File: config.mk
export PLATFORM = asap7
export DESIGN_NAME = mem_arbiter_flat
export DESIGN_NICKNAME = d
export VERILOG_FILES = /design/src/rtl/mem_arbiter_if.sv /design/src/rtl/mem_arbiter.sv /design/src/flat_wrapper.sv
export SDC_FILE = /design/constraint.sdc
export NUM_CORES = 1
export LEC_CHECK = 0
export BUFFER_PORTS_ARGS = -buffer_cell BUFx2_ASAP7_75t_R
export CAP_MARGIN = 20
export CORE_AREA = 1 1 22.2 22.4
export CORNER = TC
export DETAILED_ROUTE_END_ITERATION = 16
export DIE_AREA = 0 0 23.2 23.4
export PLACE_DENSITY = 0.77
export SYNTH_ARGS = -nofsm -noshare
export SYNTH_HDL_FRONTEND = slang
export SYNTH_SLANG_ARGS = --single-unit
export TNS_END_PERCENT = 5
File: constraint.sdc
# times in ps, capacitances in fF
create_clock -name CLK -period 1280 [get_ports CLK]
set_input_delay 256 -clock CLK [delete_from_list [all_inputs] [get_ports CLK]]
set_output_delay 256 -clock CLK [all_outputs]
set_load 1 [all_outputs]
File: src/rtl/mem_arbiter_if.sv
// Requester and backing-memory bundle for mem_arbiter: N packed requester
// channels on one side, a single READ/WRITE/BUSYWAIT memory port on the other.
interface mem_arbiter_if #(
    parameter int NCH    = 2,
    parameter int ADDR_W = 6,
    parameter int DATA_W = 128
);
    localparam int GW = (NCH > 1) ? $clog2(NCH) : 1;

    logic [NCH-1:0]        REQ_READ;
    logic [NCH-1:0]        REQ_WRITE;
    logic [NCH*ADDR_W-1:0] REQ_ADDRESS;
    logic [NCH*DATA_W-1:0] REQ_WRITEDATA;
    logic [DATA_W-1:0]     REQ_READDATA;
    logic [NCH-1:0]        REQ_BUSYWAIT;
    logic [GW-1:0]         GRANT;
    logic                  MEM_READ;
    logic                  MEM_WRITE;
    logic [ADDR_W-1:0]     MEM_ADDRESS;
    logic [DATA_W-1:0]     MEM_WRITEDATA;
    logic [DATA_W-1:0]     MEM_READDATA;
    logic                  MEM_BUSYWAIT;

    // Environment side: requesters plus the memory model
    modport master (
        output REQ_READ, REQ_WRITE, REQ_ADDRESS, REQ_WRITEDATA,
        output MEM_READDATA, MEM_BUSYWAIT,
        input  REQ_READDATA, REQ_BUSYWAIT, GRANT,
        input  MEM_READ, MEM_WRITE, MEM_ADDRESS, MEM_WRITEDATA
    );

    // Arbiter side
    modport slave (
        input  REQ_READ, REQ_WRITE, REQ_ADDRESS, REQ_WRITEDATA,
        input  MEM_READDATA, MEM_BUSYWAIT,
        output REQ_READDATA, REQ_BUSYWAIT, GRANT,
        output MEM_READ, MEM_WRITE, MEM_ADDRESS, MEM_WRITEDATA
    );
endinterface

File: src/rtl/mem_arbiter.sv
// N-channel arbiter sharing one READ/WRITE/BUSYWAIT memory port between
// cache requesters; fixed-priority (MODE=0) or round-robin (MODE=1).
module mem_arbiter #(
    parameter int NCH    = 2,
    parameter int ADDR_W = 6,
    parameter int DATA_W = 128,
    parameter int MODE   = 0
) (
    input  logic          CLK,
    input  logic          RESET,
    mem_arbiter_if.slave  bus
);
    localparam int GW = (NCH > 1) ? $clog2(NCH) : 1;

    typedef enum logic [1:0] {
        IDLE = 2'd0,
        REQ  = 2'd1,
        WAIT = 2'd2,
        DONE = 2'd3
    } state_t;

    state_t            state_q, state_d;
    logic [GW-1:0]     grant_q, grant_d;
    logic [GW-1:0]     ptr_q, ptr_d;
    logic              mem_read_q, mem_read_d;
    logic              mem_write_q, mem_write_d;
    logic [ADDR_W-1:0] addr_q, addr_d;
    logic [DATA_W-1:0] wdata_q, wdata_d;
    logic [DATA_W-1:0] rdata_q, rdata_d;

    logic [NCH-1:0]    req_any_s;
    logic [NCH-1:0]    busy_s;
    logic [GW-1:0]     base_s;
    logic [GW:0]       sum_s;
    logic [GW-1:0]     idx_s;
    logic [GW-1:0]     winner_s;
    logic              found_s;

    assign req_any_s = bus.REQ_READ | bus.REQ_WRITE;

    // Winner search: first requester at or after base, wrapping modulo NCH
    always_comb begin
        base_s   = (MODE == 1) ? ptr_q : '0;
        winner_s = '0;
        found_s  = 1'b0;
        sum_s    = '0;
        idx_s    = '0;
        for (int k = 0; k < NCH; k++) begin
            sum_s = {1'b0, base_s} + (GW+1)'(k);
            if (sum_s >= (GW+1)'(NCH)) begin
                sum_s = sum_s - (GW+1)'(NCH);
            end else begin
                sum_s = sum_s;
            end
            idx_s = sum_s[GW-1:0];
            if (!found_s && req_any_s[idx_s]) begin
                winner_s = idx_s;
                found_s  = 1'b1;
            end else begin
                found_s  = found_s;
            end
        end
    end

    // Transaction FSM next-state and datapath capture
    always_comb begin
        state_d     = state_q;
        grant_d     = grant_q;
        ptr_d       = ptr_q;
        mem_read_d  = mem_read_q;
        mem_write_d = mem_write_q;
        addr_d      = addr_q;
        wdata_d     = wdata_q;
        rdata_d     = rdata_q;
        case (state_q)
            IDLE: begin
                if (found_s) begin
                    // READ and WRITE together on one channel is served as a write
                    grant_d     = winner_s;
                    addr_d      = bus.REQ_ADDRESS[winner_s*ADDR_W +: ADDR_W];
                    wdata_d     = bus.REQ_WRITEDATA[winner_s*DATA_W +: DATA_W];
                    mem_write_d = bus.REQ_WRITE[winner_s];
                    mem_read_d  = ~bus.REQ_WRITE[winner_s];
                    state_d     = REQ;
                end else begin
                    state_d     = IDLE;
                end
            end
            REQ: begin
                state_d = WAIT;
            end
            WAIT: begin
                if (!bus.MEM_BUSYWAIT) begin
                    if (mem_read_q) begin
                        rdata_d = bus.MEM_READDATA;
                    end else begin
                        rdata_d = rdata_q;
                    end
                    mem_read_d  = 1'b0;
                    mem_write_d = 1'b0;
                    state_d     = DONE;
                end else begin
                    state_d     = WAIT;
                end
            end
            DONE: begin
                state_d = IDLE;
                if (MODE == 1) begin
                    ptr_d = (grant_q == GW'(NCH - 1)) ? '0 : grant_q + GW'(1);
                end else begin
                    ptr_d = ptr_q;
                end
            end
            default: begin
                state_d     = IDLE;
                mem_read_d  = 1'b0;
                mem_write_d = 1'b0;
            end
        endcase
    end

    // Requesters stall until their own DONE cycle
    always_comb begin
        busy_s = '0;
        for (int i = 0; i < NCH; i++) begin
            busy_s[i] = req_any_s[i] & ~((state_q == DONE) && (grant_q == GW'(i)));
        end
    end

    // State and datapath registers
    always_ff @(posedge CLK or posedge RESET) begin
        if (RESET) begin
            state_q     <= IDLE;
            grant_q     <= '0;
            ptr_q       <= '0;
            mem_read_q  <= 1'b0;
            mem_write_q <= 1'b0;
            addr_q      <= '0;
            wdata_q     <= '0;
            rdata_q     <= '0;
        end else begin
            state_q     <= state_d;
            grant_q     <= grant_d;
            ptr_q       <= ptr_d;
            mem_read_q  <= mem_read_d;
            mem_write_q <= mem_write_d;
            addr_q      <= addr_d;
            wdata_q     <= wdata_d;
            rdata_q     <= rdata_d;
        end
    end

    assign bus.REQ_READDATA  = rdata_q;
    assign bus.REQ_BUSYWAIT  = busy_s;
    assign bus.GRANT         = grant_q;
    assign bus.MEM_READ      = mem_read_q;
    assign bus.MEM_WRITE     = mem_write_q;
    assign bus.MEM_ADDRESS   = addr_q;
    assign bus.MEM_WRITEDATA = wdata_q;
endmodule

File: src/flat_wrapper.sv
// flat-port wrapper written by rule: the top's interface ports become plain ports
module mem_arbiter_flat 
#(
    parameter int NCH    = 2,
    parameter int ADDR_W = 6,
    parameter int DATA_W = 128,
    parameter int MODE   = 0
)
  (CLK, RESET, bus_REQ_READ, bus_REQ_WRITE, bus_REQ_ADDRESS, bus_REQ_WRITEDATA, bus_MEM_READDATA, bus_MEM_BUSYWAIT, bus_REQ_READDATA, bus_REQ_BUSYWAIT, bus_GRANT, bus_MEM_READ, bus_MEM_WRITE, bus_MEM_ADDRESS, bus_MEM_WRITEDATA);
  mem_arbiter_if #(.NCH(NCH), .ADDR_W(ADDR_W), .DATA_W(DATA_W)) bus_i ();
  input  logic CLK;
  input  logic RESET;
  input wire logic [$bits(bus_i.REQ_READ)-1:0] bus_REQ_READ;
  input wire logic [$bits(bus_i.REQ_WRITE)-1:0] bus_REQ_WRITE;
  input wire logic [$bits(bus_i.REQ_ADDRESS)-1:0] bus_REQ_ADDRESS;
  input wire logic [$bits(bus_i.REQ_WRITEDATA)-1:0] bus_REQ_WRITEDATA;
  input wire logic [$bits(bus_i.MEM_READDATA)-1:0] bus_MEM_READDATA;
  input wire logic [$bits(bus_i.MEM_BUSYWAIT)-1:0] bus_MEM_BUSYWAIT;
  output wire logic [$bits(bus_i.REQ_READDATA)-1:0] bus_REQ_READDATA;
  output wire logic [$bits(bus_i.REQ_BUSYWAIT)-1:0] bus_REQ_BUSYWAIT;
  output wire logic [$bits(bus_i.GRANT)-1:0] bus_GRANT;
  output wire logic [$bits(bus_i.MEM_READ)-1:0] bus_MEM_READ;
  output wire logic [$bits(bus_i.MEM_WRITE)-1:0] bus_MEM_WRITE;
  output wire logic [$bits(bus_i.MEM_ADDRESS)-1:0] bus_MEM_ADDRESS;
  output wire logic [$bits(bus_i.MEM_WRITEDATA)-1:0] bus_MEM_WRITEDATA;
  assign bus_i.REQ_READ = bus_REQ_READ;
  assign bus_i.REQ_WRITE = bus_REQ_WRITE;
  assign bus_i.REQ_ADDRESS = bus_REQ_ADDRESS;
  assign bus_i.REQ_WRITEDATA = bus_REQ_WRITEDATA;
  assign bus_i.MEM_READDATA = bus_MEM_READDATA;
  assign bus_i.MEM_BUSYWAIT = bus_MEM_BUSYWAIT;
  assign bus_REQ_READDATA = bus_i.REQ_READDATA;
  assign bus_REQ_BUSYWAIT = bus_i.REQ_BUSYWAIT;
  assign bus_GRANT = bus_i.GRANT;
  assign bus_MEM_READ = bus_i.MEM_READ;
  assign bus_MEM_WRITE = bus_i.MEM_WRITE;
  assign bus_MEM_ADDRESS = bus_i.MEM_ADDRESS;
  assign bus_MEM_WRITEDATA = bus_i.MEM_WRITEDATA;
  mem_arbiter #(.NCH(NCH), .ADDR_W(ADDR_W), .DATA_W(DATA_W), .MODE(MODE)) u_core (.CLK(CLK), .RESET(RESET), .bus(bus_i));
endmodule
==> results summary, run 1 <==
The post-route core utilization came out at 54.4%. The area share of the largest cell type after synthesis came out at 57.1%. Post-CTS timing repair inserted 0 buffers for setup.

Summed over all cells, the static leakage comes to 158 nW. The post-detailed-route count of antenna-violating nets is 0. In this run, synthesis produced a sequential element count of 267. The category of the critical setup timing path is in2out. The final layout net count came out at 2332. The largest total area in the synthesized netlist belongs to DFFASRHQNx1_ASAP7_75t_R.

The gate count of the mapped netlist came out at 1065. The die footprint is 543 sq um. The library cell appearing most often on the critical path is BUFx2_ASAP7_75t_R. The detailed router finished its first iteration with 561 violations. 0 antenna diodes ended up in the layout. The critical path goes through BUFx2 -> OR2x6 -> AND2x2 -> BUFx2. The number of placement rows is 78. Yosys instantiated no cell more often than INVx1_ASAP7_75t_R.

The power density of the placed cells is 5410 nW/um^2. At the later pin of the worst-skew pair, clock insertion delay measures 105 ps. The worst register-to-register path begins at u_core.state_q[1]. The synthesis-to-finish area growth is 36.9%. The die outline height came out at 23.4 microns. STA classifies the critical path startpoint as a primary input. Tracing the worst setup path back leads to its startpoint at bus_REQ_READ[0]. The final setup TNS is 0 ps. Dividing the detail-routed wire length by the instance count gives 2.75 microns. The x dimension of the die is 23.2 microns. The count of pins on the block boundary came out at 670.

The measured slew at the worst slew-check pin came out at 387 ps. The min-delay analysis places its worst path in the category reg2reg. The reported max-cap violation count is 0. The quantity of hold-fixing buffers added after cts is 0. The mapped cell area is 177 sq um. The area of the placeable core came out at 446 sq um. The aggregate routed wire length came out at 5.80 mm. The clock period could shrink to 601 ps.

In this run the cell area measured after placement is 233 sq um. During placement, the flow inserted port buffers numbering 669. The number of endpoints with negative hold slack in the final report is 0. The warning count from the yosys run came out at 1. Setup repair after global routing left no endpoint under its margin. The largest fanout on the critical path is 3.

The pin count of the biggest net entering global routing came out at 136. The iteration count of the initial detailed-routing pass is 4. The global route total overflow came out at 0. The number of distinct library cells after synthesis came out at 26. The highest attainable clock frequency is 1670 MHz. The depth of the CTS H-tree came out at 1. The final setup violation count came out at 0.

The flop-to-flop setup slack is 757 ps. The worst pin sits at a relative slew slack of -20.9%. Ranked by instance count, the synthesized netlist is headed by INVx1_ASAP7_75t_R, DFFASRHQNx1_ASAP7_75t_R, OA222x2_ASAP7_75t_R.

By area the synthesized netlist is led by DFFASRHQNx1_ASAP7_75t_R, OA222x2_ASAP7_75t_R, OR5x1_ASAP7_75t_R. The most critical setup path has its endpoint at bus_REQ_BUSYWAIT[0]. The tree is rooted in a BUFx4_ASAP7_75t_R. The M4 wire length came out at 1.19 mm. After synthesis, flip-flops and latches occupy 57.1% of the total area.

The number of gates given a new drive strength after cts came out at 0. The post-route clock skew came out at 7.91 ps. The power after layout came out at 1.31 mW. The remaining routing DRC violations is 0. The end of the worst register-to-register path is u_core.bus.MEM_WRITEDATA[108]. The largest individual stage delay along the critical path comes from the cell OR2x6_ASAP7_75t_R.

The wire length of the first global-routing pass came out at 8.51 mm. The layout cell share with drive strength beyond 1 came out at 51.6%. A synthesized cell averages 0.166 sq um.

The number of global-route vias before repair is 14733. For this configuration, the core starts out at a cell density of 39.7%. The count of final max-slew check failures is 65. The fraction of registers with async set or reset after synthesis came out at 100%.

The number of clock buffers added by TritonCTS is 31. TritonCTS built the clock tree. The checks that failed: max-slew violations. In the final routing, the length of wire on M2 measures 1.61 mm. The number of cells traversed by the worst register-to-register path is 5. The M3 wire length came out at 2.41 mm. The highest cell delay on the worst timing path is 28 ps. The final design area excluding fillers is 243 sq um.

The portion of the clock cycle consumed by the worst path in the final layout came out at 46.9%. The worst vdd rail ir drop is 1980 uV. The flow ran to the end, but the final reports show violations. The detailed placer's ending HPWL is 4.28 mm. The via total after detailed routing came out at 15585. Clock tree synthesis found a total of 267 sinks. The ratio of routed vias to standard cells is 7.39. Across every metal layer, demand over resource in global routing totals 12.3%. At the end of routability-driven placement, the weighted congestion stood at 0.641.

The worst setup path is captured at an output pin. The clock-pin slew on the worst setup and hold paths came out at 16 ps. The maximum number of buffers from clock root to sink came out at 3. Among all flip-flop cells after synthesis, the most frequent one is DFFASRHQNx1_ASAP7_75t_R. The required time of the critical path came out at 1024 ps. STA puts the critical path data arrival time at 345 ps.
## worst min-delay path by stage
stage,from,to,cells after the start,slack (ps)
2_1_floorplan,u_core.bus.GRANT,u_core.bus.GRANT,1,58
3_3_place_gp,u_core.bus.GRANT,u_core.bus.GRANT,1,62
3_5_place_dp,u_core.bus.GRANT,u_core.bus.GRANT,1,63
4_1_cts,u_core.bus.GRANT,u_core.bus.GRANT,1,63
5_1_grt,u_core.bus.GRANT,u_core.bus.GRANT,1,66
6_report,u_core.bus.GRANT,u_core.bus.GRANT,1,62
## flip-flops by register name, indices dropped and copies added (netlist names)
signal,flops
u_core.bus.MEM_WRITEDATA,128
u_core.bus.REQ_READDATA,128
u_core.bus.MEM_ADDRESS,6
u_core.state_q,2
u_core.bus.GRANT,1
u_core.bus.MEM_READ,1
u_core.bus.MEM_WRITE,1
## per-stage QoR
step | setup WS [ps] | hold slack [ps] | cells
finish | 679 | 61.9 | 2108
CTS | 680 | 62.6 | 2106
detailed placement | 651 | 62.9 | 2050
floorplan | 286 | 57.8 | 1331
global route | 679 | 66.2 | 2108
global placement | 659 | 62.5 | 2050
## cell type report
cell class	instances	area (sq um)
repair buffers	681	50.9
fillers	2083	203
flip-flops and latches	267	101
clock inverters	1	0.0729
inverters	269	11.8
tie cells	267	11.7
multi-input cells	412	53.9
clock buffers	55	8.47
well taps	156	4.55
## routing by layer
| layer | up-vias | GRT usage [%] | share of wire (%) |
|---|---|---|---|
| M1 | 5358 | - | - |
| M2 | 8211 | 24.2 | 28 |
| M3 | 1603 | 21.2 | 42 |
| M4 | 399 | 9.18 | 21 |
| M5 | 12 | 7.18 | 9.8 |
| M6 | 2 | 0.217 | 0.17 |
| M7 | - | 0 | 0 |
## report_power, final
group / switching [mW] / total (mW) / internal (mW)
logic: 0.303 / 0.618 / 0.314
clock network: 0.0866 / 0.210 / 0.124
registers: 0.0387 / 0.484 / 0.445
## layout by cell type (no fill, tap or decap), drive strengths merged
| cell | netlist | layout |
|---|---|---|
| AND2 | 3 | 3 |
| AND3 | 1 | 1 |
| AO21 | 3 | 3 |
| AO221 | 1 | 1 |
| AOI221 | 1 | 1 |
| BUF | 116 | 736 |
| DFFASRHQN | 267 | 267 |
| INV | 269 | 270 |
| NAND2 | 2 | 2 |
| NOR2 | 2 | 2 |
| OA21 | 129 | 129 |
| OA222 | 134 | 134 |
| OAI21 | 2 | 2 |
| OR2 | 1 | 1 |
| OR3 | 2 | 2 |
| OR4 | 2 | 2 |
| OR5 | 128 | 128 |
| TIEHI | 1 | 267 |
| XOR2 | 1 | 1 |
## cell families (layout without fill, tap and decap cells)
group           count (synthesis)  in the layout  synth area share (%)
buf+inv                       385           1006                  12.4
other cells                     1            267                0.0247
compound gates                270            270                  21.1
simple gates                  141            141                  9.20
xor+xnor                        1              1                0.0905
flops                         267            267                  57.1
## worst max-delay path, delay by kind of cell
kind,cells,cell delay (ps)
buffers and inverters,2,38
AND/OR/NAND/NOR,2,50
Note: power is estimated with default switching activity, not from simulation.
==> run 2, diff against run 1 <==
- ABC_AREA: unset -> 1
- CORE_AREA: 1 1 22.2 22.4 -> 1 1 25.9 26.1
- DIE_AREA: 0 0 23.2 23.4 -> 0 0 26.9 27.1
- PLACE_DENSITY: 0.77 -> 0.73
- clock period: 1280 -> 603 ps (I/O delays scaled with it)
==> run 2 against run 1 <==
The flow now finishes without violations. Die area increased by 34%. Register-to-register slack got worse by 580 ps. Non-clock buffer count up 19. Clock skew down 1.3 ps. Power is 130% higher.
==> results summary, run 2 <==
The clock sink count came out at 267. The launching element type of the critical path is a flip-flop. The ratio of routed vias to standard cells is 6.64. The number of filler instances in the final layout came out at 3079. The required time of the critical path is 482 ps. The most critical setup path has its endpoint at bus_MEM_READ.

The routed design has 6.99 mm of wire. For this run, the register share of the synthesized area comes to 41.4%. The final estimated routing congestion in global placement came out at 0.599. The post-route clock skew is 6.62 ps. After clock tree synthesis, the clock-pin slew on the worst setup and hold paths is 17 ps.

The end of the worst register-to-register path is u_core.bus.REQ_READDATA[54]. In the synthesized netlist the dominant register cell turns out to be DFFASRHQNx1_ASAP7_75t_R. The fraction of registers with async set or reset after synthesis is 100%. The gate count of the mapped netlist came out at 2029. The count of state elements after synthesis is 267. The M4 wire length is 1.33 mm. The remaining routing DRC violations is 0. The worst setup path is captured at an output pin. The number of global-route vias before repair is 19032. The number of gates given a new drive strength after cts came out at 0.

The clock period minus final worst setup slack came out at 429 ps. The post-detailed-route count of antenna-violating nets came out at 0. The effective utilization at floorplan is 39.7%. 670 I/O pins were placed. After detailed routing, the wire length on M2 is 2.20 mm. The via total after detailed routing came out at 20339. By area the synthesized netlist is led by DFFASRHQNx1_ASAP7_75t_R, OAI21x1_ASAP7_75t_R, INVx1_ASAP7_75t_R. The area share of the largest cell type after synthesis came out at 41.4%. Of the cells placed in the final design, the portion with a size suffix greater than 1 is 25.6%.

In this run the cell area of the synthesized design comes to 245 sq um. The clock reaches the later pin of the worst-skew pair after 86 ps. The startpoint identified for the worst register-to-register timing path is u_core.bus.MEM_READ.

The count of final max-slew check failures is 0. The number of endpoints with negative hold slack in the final report is 0. The portion of the clock cycle consumed by the worst path in the final layout came out at 71.2%. The quantity of I/O buffers inserted on ports is 669. After detailed routing, the M3 layer carries 3.10 mm of wire.

Counting cells, the worst reg-to-reg path comes to 4. The startpoint of the worst setup timing path is u_core.bus.MEM_READ. The worst pin sits at a relative slew slack of 5.87%. The initialized floorplan defines 92 standard-cell rows. Summed over all nets, the half-perimeter wirelength after detailed placement is 5.25 mm. The area of the placeable core is 617 sq um. The die outline height is 27.1 microns. The worst vdd rail ir drop is 2710 uV.

Yosys instantiated no cell more often than INVx1_ASAP7_75t_R. The critical path is of the reg2out type. Of all cell types, the one taking the most synthesized area is DFFASRHQNx1_ASAP7_75t_R. The number of setup buffers added after CTS is 0. The library cell used most frequently in the layout, excluding fill and tap cells, is BUFx2_ASAP7_75t_R. By count the netlist is led by INVx1_ASAP7_75t_R, OAI21x1_ASAP7_75t_R, DFFASRHQNx1_ASAP7_75t_R. The tightest min-delay check is of the in2async type. The analysis attributes to cell leakage a power of 201 nW. Of all nets on the critical path, the largest fanout is 53.

The final setup violation count is 0. The iteration count of the initial detailed-routing pass is 4. The die footprint came out at 729 sq um. The flow ran to the end, and the final reports show no timing, DRC or antenna violations. TritonCTS built the clock tree.

The highest attainable clock frequency is 2330 MHz. The power density of the placed cells is 9530 nW/um^2. The number of buffers created by CTS is 17. The final layout net count is 3272. The quantity of hold-fixing buffers added after cts is 0. The measured slew at the worst slew-check pin came out at 301 ps.

The average instance in the mapped netlist occupies 0.121 sq um. After routing, the total negative slack on setup checks comes to 0 ps. The top cell types in the final layout, fill and taps aside, are BUFx2_ASAP7_75t_R, INVx1_ASAP7_75t_R, OAI21x1_ASAP7_75t_R. The warning count from the yosys run came out at 1. The depth of the CTS H-tree is 1.

For flop-to-flop paths, the worst setup slack is 175 ps. The post-route core utilization came out at 50.3%. The number of distinct library cells after synthesis came out at 22. The overall routing resource usage is 11.3%.

The maximum number of buffers from clock root to sink came out at 3. The power after layout came out at 2.96 mW. The wire length of the first global-routing pass came out at 10.6 mm.

In this run the clock root is driven by a BUFx8_ASAP7_75t_R. The reported max-cap violation count is 0. The synthesis-to-finish area growth came out at 26.9%. The total inserted antenna cells is 0. The pin count of the biggest net entering global routing came out at 135. At the worst endpoint, the arrival time is 309 ps. The x dimension of the die came out at 26.9 microns.

For this run the aggregate overflow at the end of global routing stands at 0. The routed wirelength normalized by instance count is 2.28 microns. The initial detailed-routing violation count is 397. Setup repair after global routing left no endpoint under its margin.
[run 2: changes by cell type after synthesis, moves of 3 or more]
cell,previous run,this run
AND3x1_ASAP7_75t_R,1,134
OAI21x1_ASAP7_75t_R,2,661
OA222x2_ASAP7_75t_R,134,0
OR5x1_ASAP7_75t_R,128,0
NAND2x1_ASAP7_75t_R,1,137
BUFx12f_ASAP7_75t_R,6,0
BUFx5_ASAP7_75t_R,0,3
INVx1_ASAP7_75t_R,268,668
OA21x2_ASAP7_75t_R,129,2
BUFx3_ASAP7_75t_R,31,34
BUFx2_ASAP7_75t_R,76,98
BUFx6f_ASAP7_75t_R,2,6
[run 2: area by class of cell]
class                           instances  area [sq um]  share of cell area (%)
Multi-Input combinational cell        947           102                    33.0
Inverter                              669          29.4                    9.47
Timing Repair Buffer                  700          53.8                    17.3
Clock buffer                           18          5.22                    1.68
Tie cell                              267          11.7                    3.76
Clock inverter                         11          1.47                   0.474
Sequential cell                       267           101                    32.6
Tap cell                              184          5.37                    1.73
[run 2: logic make-up (layout without fill, tap and decap cells)]
kind of cell | count (synthesis) | in the layout | synth area share (%)
compound gates | 666 | 666 | 31.7
buf+inv | 814 | 1398 | 16.8
flops | 267 | 267 | 41.4
other cells | 1 | 267 | 0.0179
simple gates | 281 | 281 | 10.1
[run 2: worst min-delay path by stage]
stage	start	slack, ps	cells after the start	end
final	RESET	41	2	u_core.bus.REQ_READDATA[60]
after global routing	bus_MEM_READDATA[98]	41	3	u_core.bus.REQ_READDATA[98]
after CTS	bus_MEM_READDATA[119]	44	3	u_core.bus.REQ_READDATA[119]
after detailed placement	u_core.bus.MEM_WRITE	63	1	u_core.bus.MEM_WRITE
after global placement	u_core.bus.REQ_READDATA[20]	65	3	u_core.bus.REQ_READDATA[20]
after floorplan	u_core.bus.MEM_WRITE	55	1	u_core.bus.MEM_WRITE
[run 2: critical path, cell delays in order, from the launching register on]
cell and delay (ps):
DFFASRHQNx1_ASAP7_75t_R 59, BUFx3_ASAP7_75t_R 82, INVx1_ASAP7_75t_R 40, BUFx2_ASAP7_75t_R 36
[run 2: where the power goes]
| group | leakage, nW | total (mW) | internal, mW | switching, mW |
|---|---|---|---|---|
| sequential | 45.3 | 0.951 | 0.877 | 0.0746 |
| combinational | 146 | 1.61 | 0.606 | 1.00 |
| clock | 9.54 | 0.399 | 0.194 | 0.205 |
[run 2: stage by stage]
step	hold slack, ps	setup WS [ps]	area [sq um]	cells
2_1_floorplan	55.0	122	256	2295
3_3_place_gp	65.0	200	303	3031
3_5_place_dp	62.7	200	303	3031
4_1_cts	43.7	150	309	3060
5_1_grt	41.1	146	311	3063
6_report	41.4	174	311	3063
[run 2: metal layers]
layer / global-route usage (%) / vias up / part of all wire (%)
M3: 21.1 / 1808 / 44
M6: 0 / 0 / 0
M2: 24.6 / 10697 / 32
M1: - / 7496 / -
M4: 6.98 / 334 / 19
M7: 0 / - / 0
M5: 3.05 / 4 / 5.0
==> run 3, diff against run 2 <==
- PLACE_DENSITY: 0.73 -> 0.76
- clock period: 603 -> 350 ps (I/O delays scaled with it)
==> run 3 against run 2 <==
The run now ends with negative hold slack unresolved. Die area stayed put. Combinational power is 74% higher. Count of clock-buffer cells in the layout is 5 higher. Sequential share of layout area is 1.0 points lower.
==> results summary, run 3 (synthesis gave the netlist of run 2 again) <==
Max-cap violations in this run came to 0. The placed cell area is 305 sq um. The maximum number of buffers from clock root to sink is 3. The depth of the CTS H-tree is 1. The overall routing resource usage came out at 11.4%. The first global-routing pass estimated 10.7 mm of wire. The detailed router put a total of 2.28 mm of wire on M2. Setup repair after global routing left no endpoint under its margin. The aggregate routed wire length is 6.98 mm. The final design area excluding fillers came out at 321 sq um.

The proportion of total power due to net switching is 43.2%. The repair_antennas step left the layout with diodes totalling 0. By startpoint and endpoint, the worst setup path is classified as reg2out. For the pin with the worst max-slew slack, the measured transition is 234 ps. The detailed router finished its first iteration with 326 violations. The post-route clock skew is 7.49 ps.

The checks that failed: negative hold slack. The final layout net count came out at 3415. The detailed placer's ending HPWL is 5.27 mm. The largest fanout on the critical path is 4.

The signal on the critical path passes through NOR2x1 -> INVx1 -> OA21x2 -> BUFx2. For the worst setup path, the data required time is 280 ps. The layout cell share with drive strength beyond 1 came out at 29.2%. The worst path buffer plus inverter count is 2. The routed wirelength normalized by instance count is 2.18 microns. The portion of the clock cycle consumed by the worst path in the final layout came out at 93.0%. The final setup TNS is 0 ps. After clock tree synthesis, the clock-pin slew on the worst setup and hold paths is 24 ps. The cell sitting at the root of the clock tree is a BUFx8_ASAP7_75t_R. The ratio of routed vias to standard cells is 6.45. The quantity of I/O buffers inserted on ports is 669.

The M4 wire length is 1.30 mm. In the layout the commonest cells are BUFx2_ASAP7_75t_R, INVx1_ASAP7_75t_R, OAI21x1_ASAP7_75t_R. The quantity of hold-fixing buffers added after cts came out at 122. The power share of the sequential group is 32.0%. The internal portion of the total power is 2.91 mW. In this run the tightest slew margin relative to its limit is 26.9%. In this run the power density over the cells is 16000 nW/um^2. In this run the count of I/O pins placed on the die edge is 670. The number of gates given a new drive strength after cts came out at 0. The number of endpoints with negative hold slack in the final report is 1. The effective utilization at floorplan came out at 39.7%.

The net switching power is 2.21 mW. Per report_power, the clock group accounts for 13.3% of the total. TritonCTS built the clock tree. The clock period minus final worst setup slack came out at 325 ps. Leaving out fill and tap cells, the most frequent cell in the layout is BUFx2_ASAP7_75t_R. The x dimension of the die is 26.9 microns.

Measured along the y axis, the die boundary spans 27.1 microns. The M3 wire length is 3.05 mm. The flow ran to the end, but the final reports show violations. The number of setup buffers added after CTS is 0. STA classifies the critical path startpoint as a flip-flop. The capturing element type of the critical path is an output pin.

Setup violations remaining at the end of the flow were counted as 0. The total overflow left after global routing is 0. The number of placement rows came out at 92. The number of global-route vias before repair is 19401. The highest cell delay on the worst timing path is 74 ps. For this run, the top clock speed supported by timing is 3070 MHz. The final estimated routing congestion in global placement came out at 0.581. The synthesis-to-finish area growth came out at 31.1%. The total area inside the core boundary comes to 617 sq um. Summed over all cells, the static leakage comes to 211 nW. For the worst-skew pair, the clock arrives at the later sink with an insertion delay of 86 ps. For the worst setup path, the data arrival time is 255 ps.

The detail route stage leaves a number of antenna-violating nets equal to 0. The number of buffers created by CTS is 17. The tree built by TritonCTS fans out to 267 sinks. The pin count of the biggest net entering global routing is 82. The count of final max-slew check failures is 0.

The worst slack on hold paths is -1.53 ps. The worst vdd rail ir drop came out at 5770 uV. Grouping stages by cell kind, the critical path spends the most delay in flip-flops. The cell with the largest stage delay on the worst path is DFFASRHQNx1_ASAP7_75t_R. The tightest min-delay check is of the in2reg type.

After detailed routing, the number of remaining DRC violations is 0. The iteration count of the initial detailed-routing pass came out at 4. Detailed routing inserted a total of 20693 vias. The die footprint came out at 729 sq um.

The combinational group share of total power is 54.7%.
==> run 3: changes by cell type in the layout (fill, tap and decap cells not counted), moves of 2 or more <==
| cell | delta |
|---|---|
| BUFx2_ASAP7_75t_R | +129 |
| BUFx24_ASAP7_75t_R | -2 |
| BUFx3_ASAP7_75t_R | +12 |
| BUFx6f_ASAP7_75t_R | +8 |
| INVx5_ASAP7_75t_R | -3 |
==> run 3: power groups by stage <==
stage / combinational (mW) / sequential [mW] / clock [mW]
final: 2.80 / 1.64 / 0.681
after global routing: 2.96 / 1.66 / 0.714
after CTS: 2.81 / 1.64 / 0.686
after detailed placement: 2.78 / 1.66 / 0
after global placement: 2.76 / 1.66 / 0
after floorplan: 2.00 / 1.65 / 0
==> run 3: area by class of cell <==
class | instances | area, sq um
clock inverters | 6 | 0.758
flip-flops and latches | 267 | 101
clock buffers | 23 | 5.69
tie cells | 267 | 11.7
multi-input cells | 947 | 102
well taps | 184 | 5.37
fillers | 3045 | 296
inverters | 669 | 29.4
repair buffers | 843 | 64.2
==> run 3: stage by stage <==
step / utilization, % / hold slack [ps] / instances / worst slack, ps / total power [mW]
after global placement: 49.5 / 57.4 / 3052 / 57.3 / 4.41
after detailed placement: 49.5 / 57.9 / 3052 / 56.9 / 4.44
final: 52.0 / -1.53 / 3206 / 24.5 / 5.12
after floorplan: - / 55.0 / 2295 / 44.8 / 3.65
after CTS: 51.9 / 0.395 / 3203 / 20.8 / 5.13
after global routing: 52.0 / 0.583 / 3206 / 9.87 / 5.34
==> run 3: worst paths after layout <==
| kind | from | to | slack (ps) | depth (start not counted) |
|---|---|---|---|---|
| max in group asynchronous | RESET | u_core.bus.MEM_WRITEDATA[73] | 209 | 4 |
| hold reg to reg | u_core.bus.MEM_WRITE | u_core.bus.MEM_WRITE | 57 | 1 |
| setup / recovery | u_core.state_q[1] | bus_REQ_BUSYWAIT[0] | 25 | 4 |
| min in group asynchronous | RESET | u_core.bus.MEM_WRITEDATA[25] | 19 | 3 |
| hold / removal | bus_MEM_READDATA[24] | u_core.bus.REQ_READDATA[24] | -2 | 3 |
| setup reg to reg | u_core.state_q[1] | u_core.bus.MEM_WRITEDATA[21] | 42 | 5 |
==> run 3: worst min-delay path: cells and delay by family <==
family                 cells  cell delay [ps]
AOI/OAI and AO/OA          1                9
buffers and inverters      2               25
==> run 3: metal layers <==
metal	global-route usage [%]	part of all wire, %	vias to the layer above
M5	3.22	5.1	6
M7	0	0	-
M2	25.9	33	10703
M1	-	-	7782
M4	6.55	19	317
M6	0	0.057	2
M3	20.8	44	1883
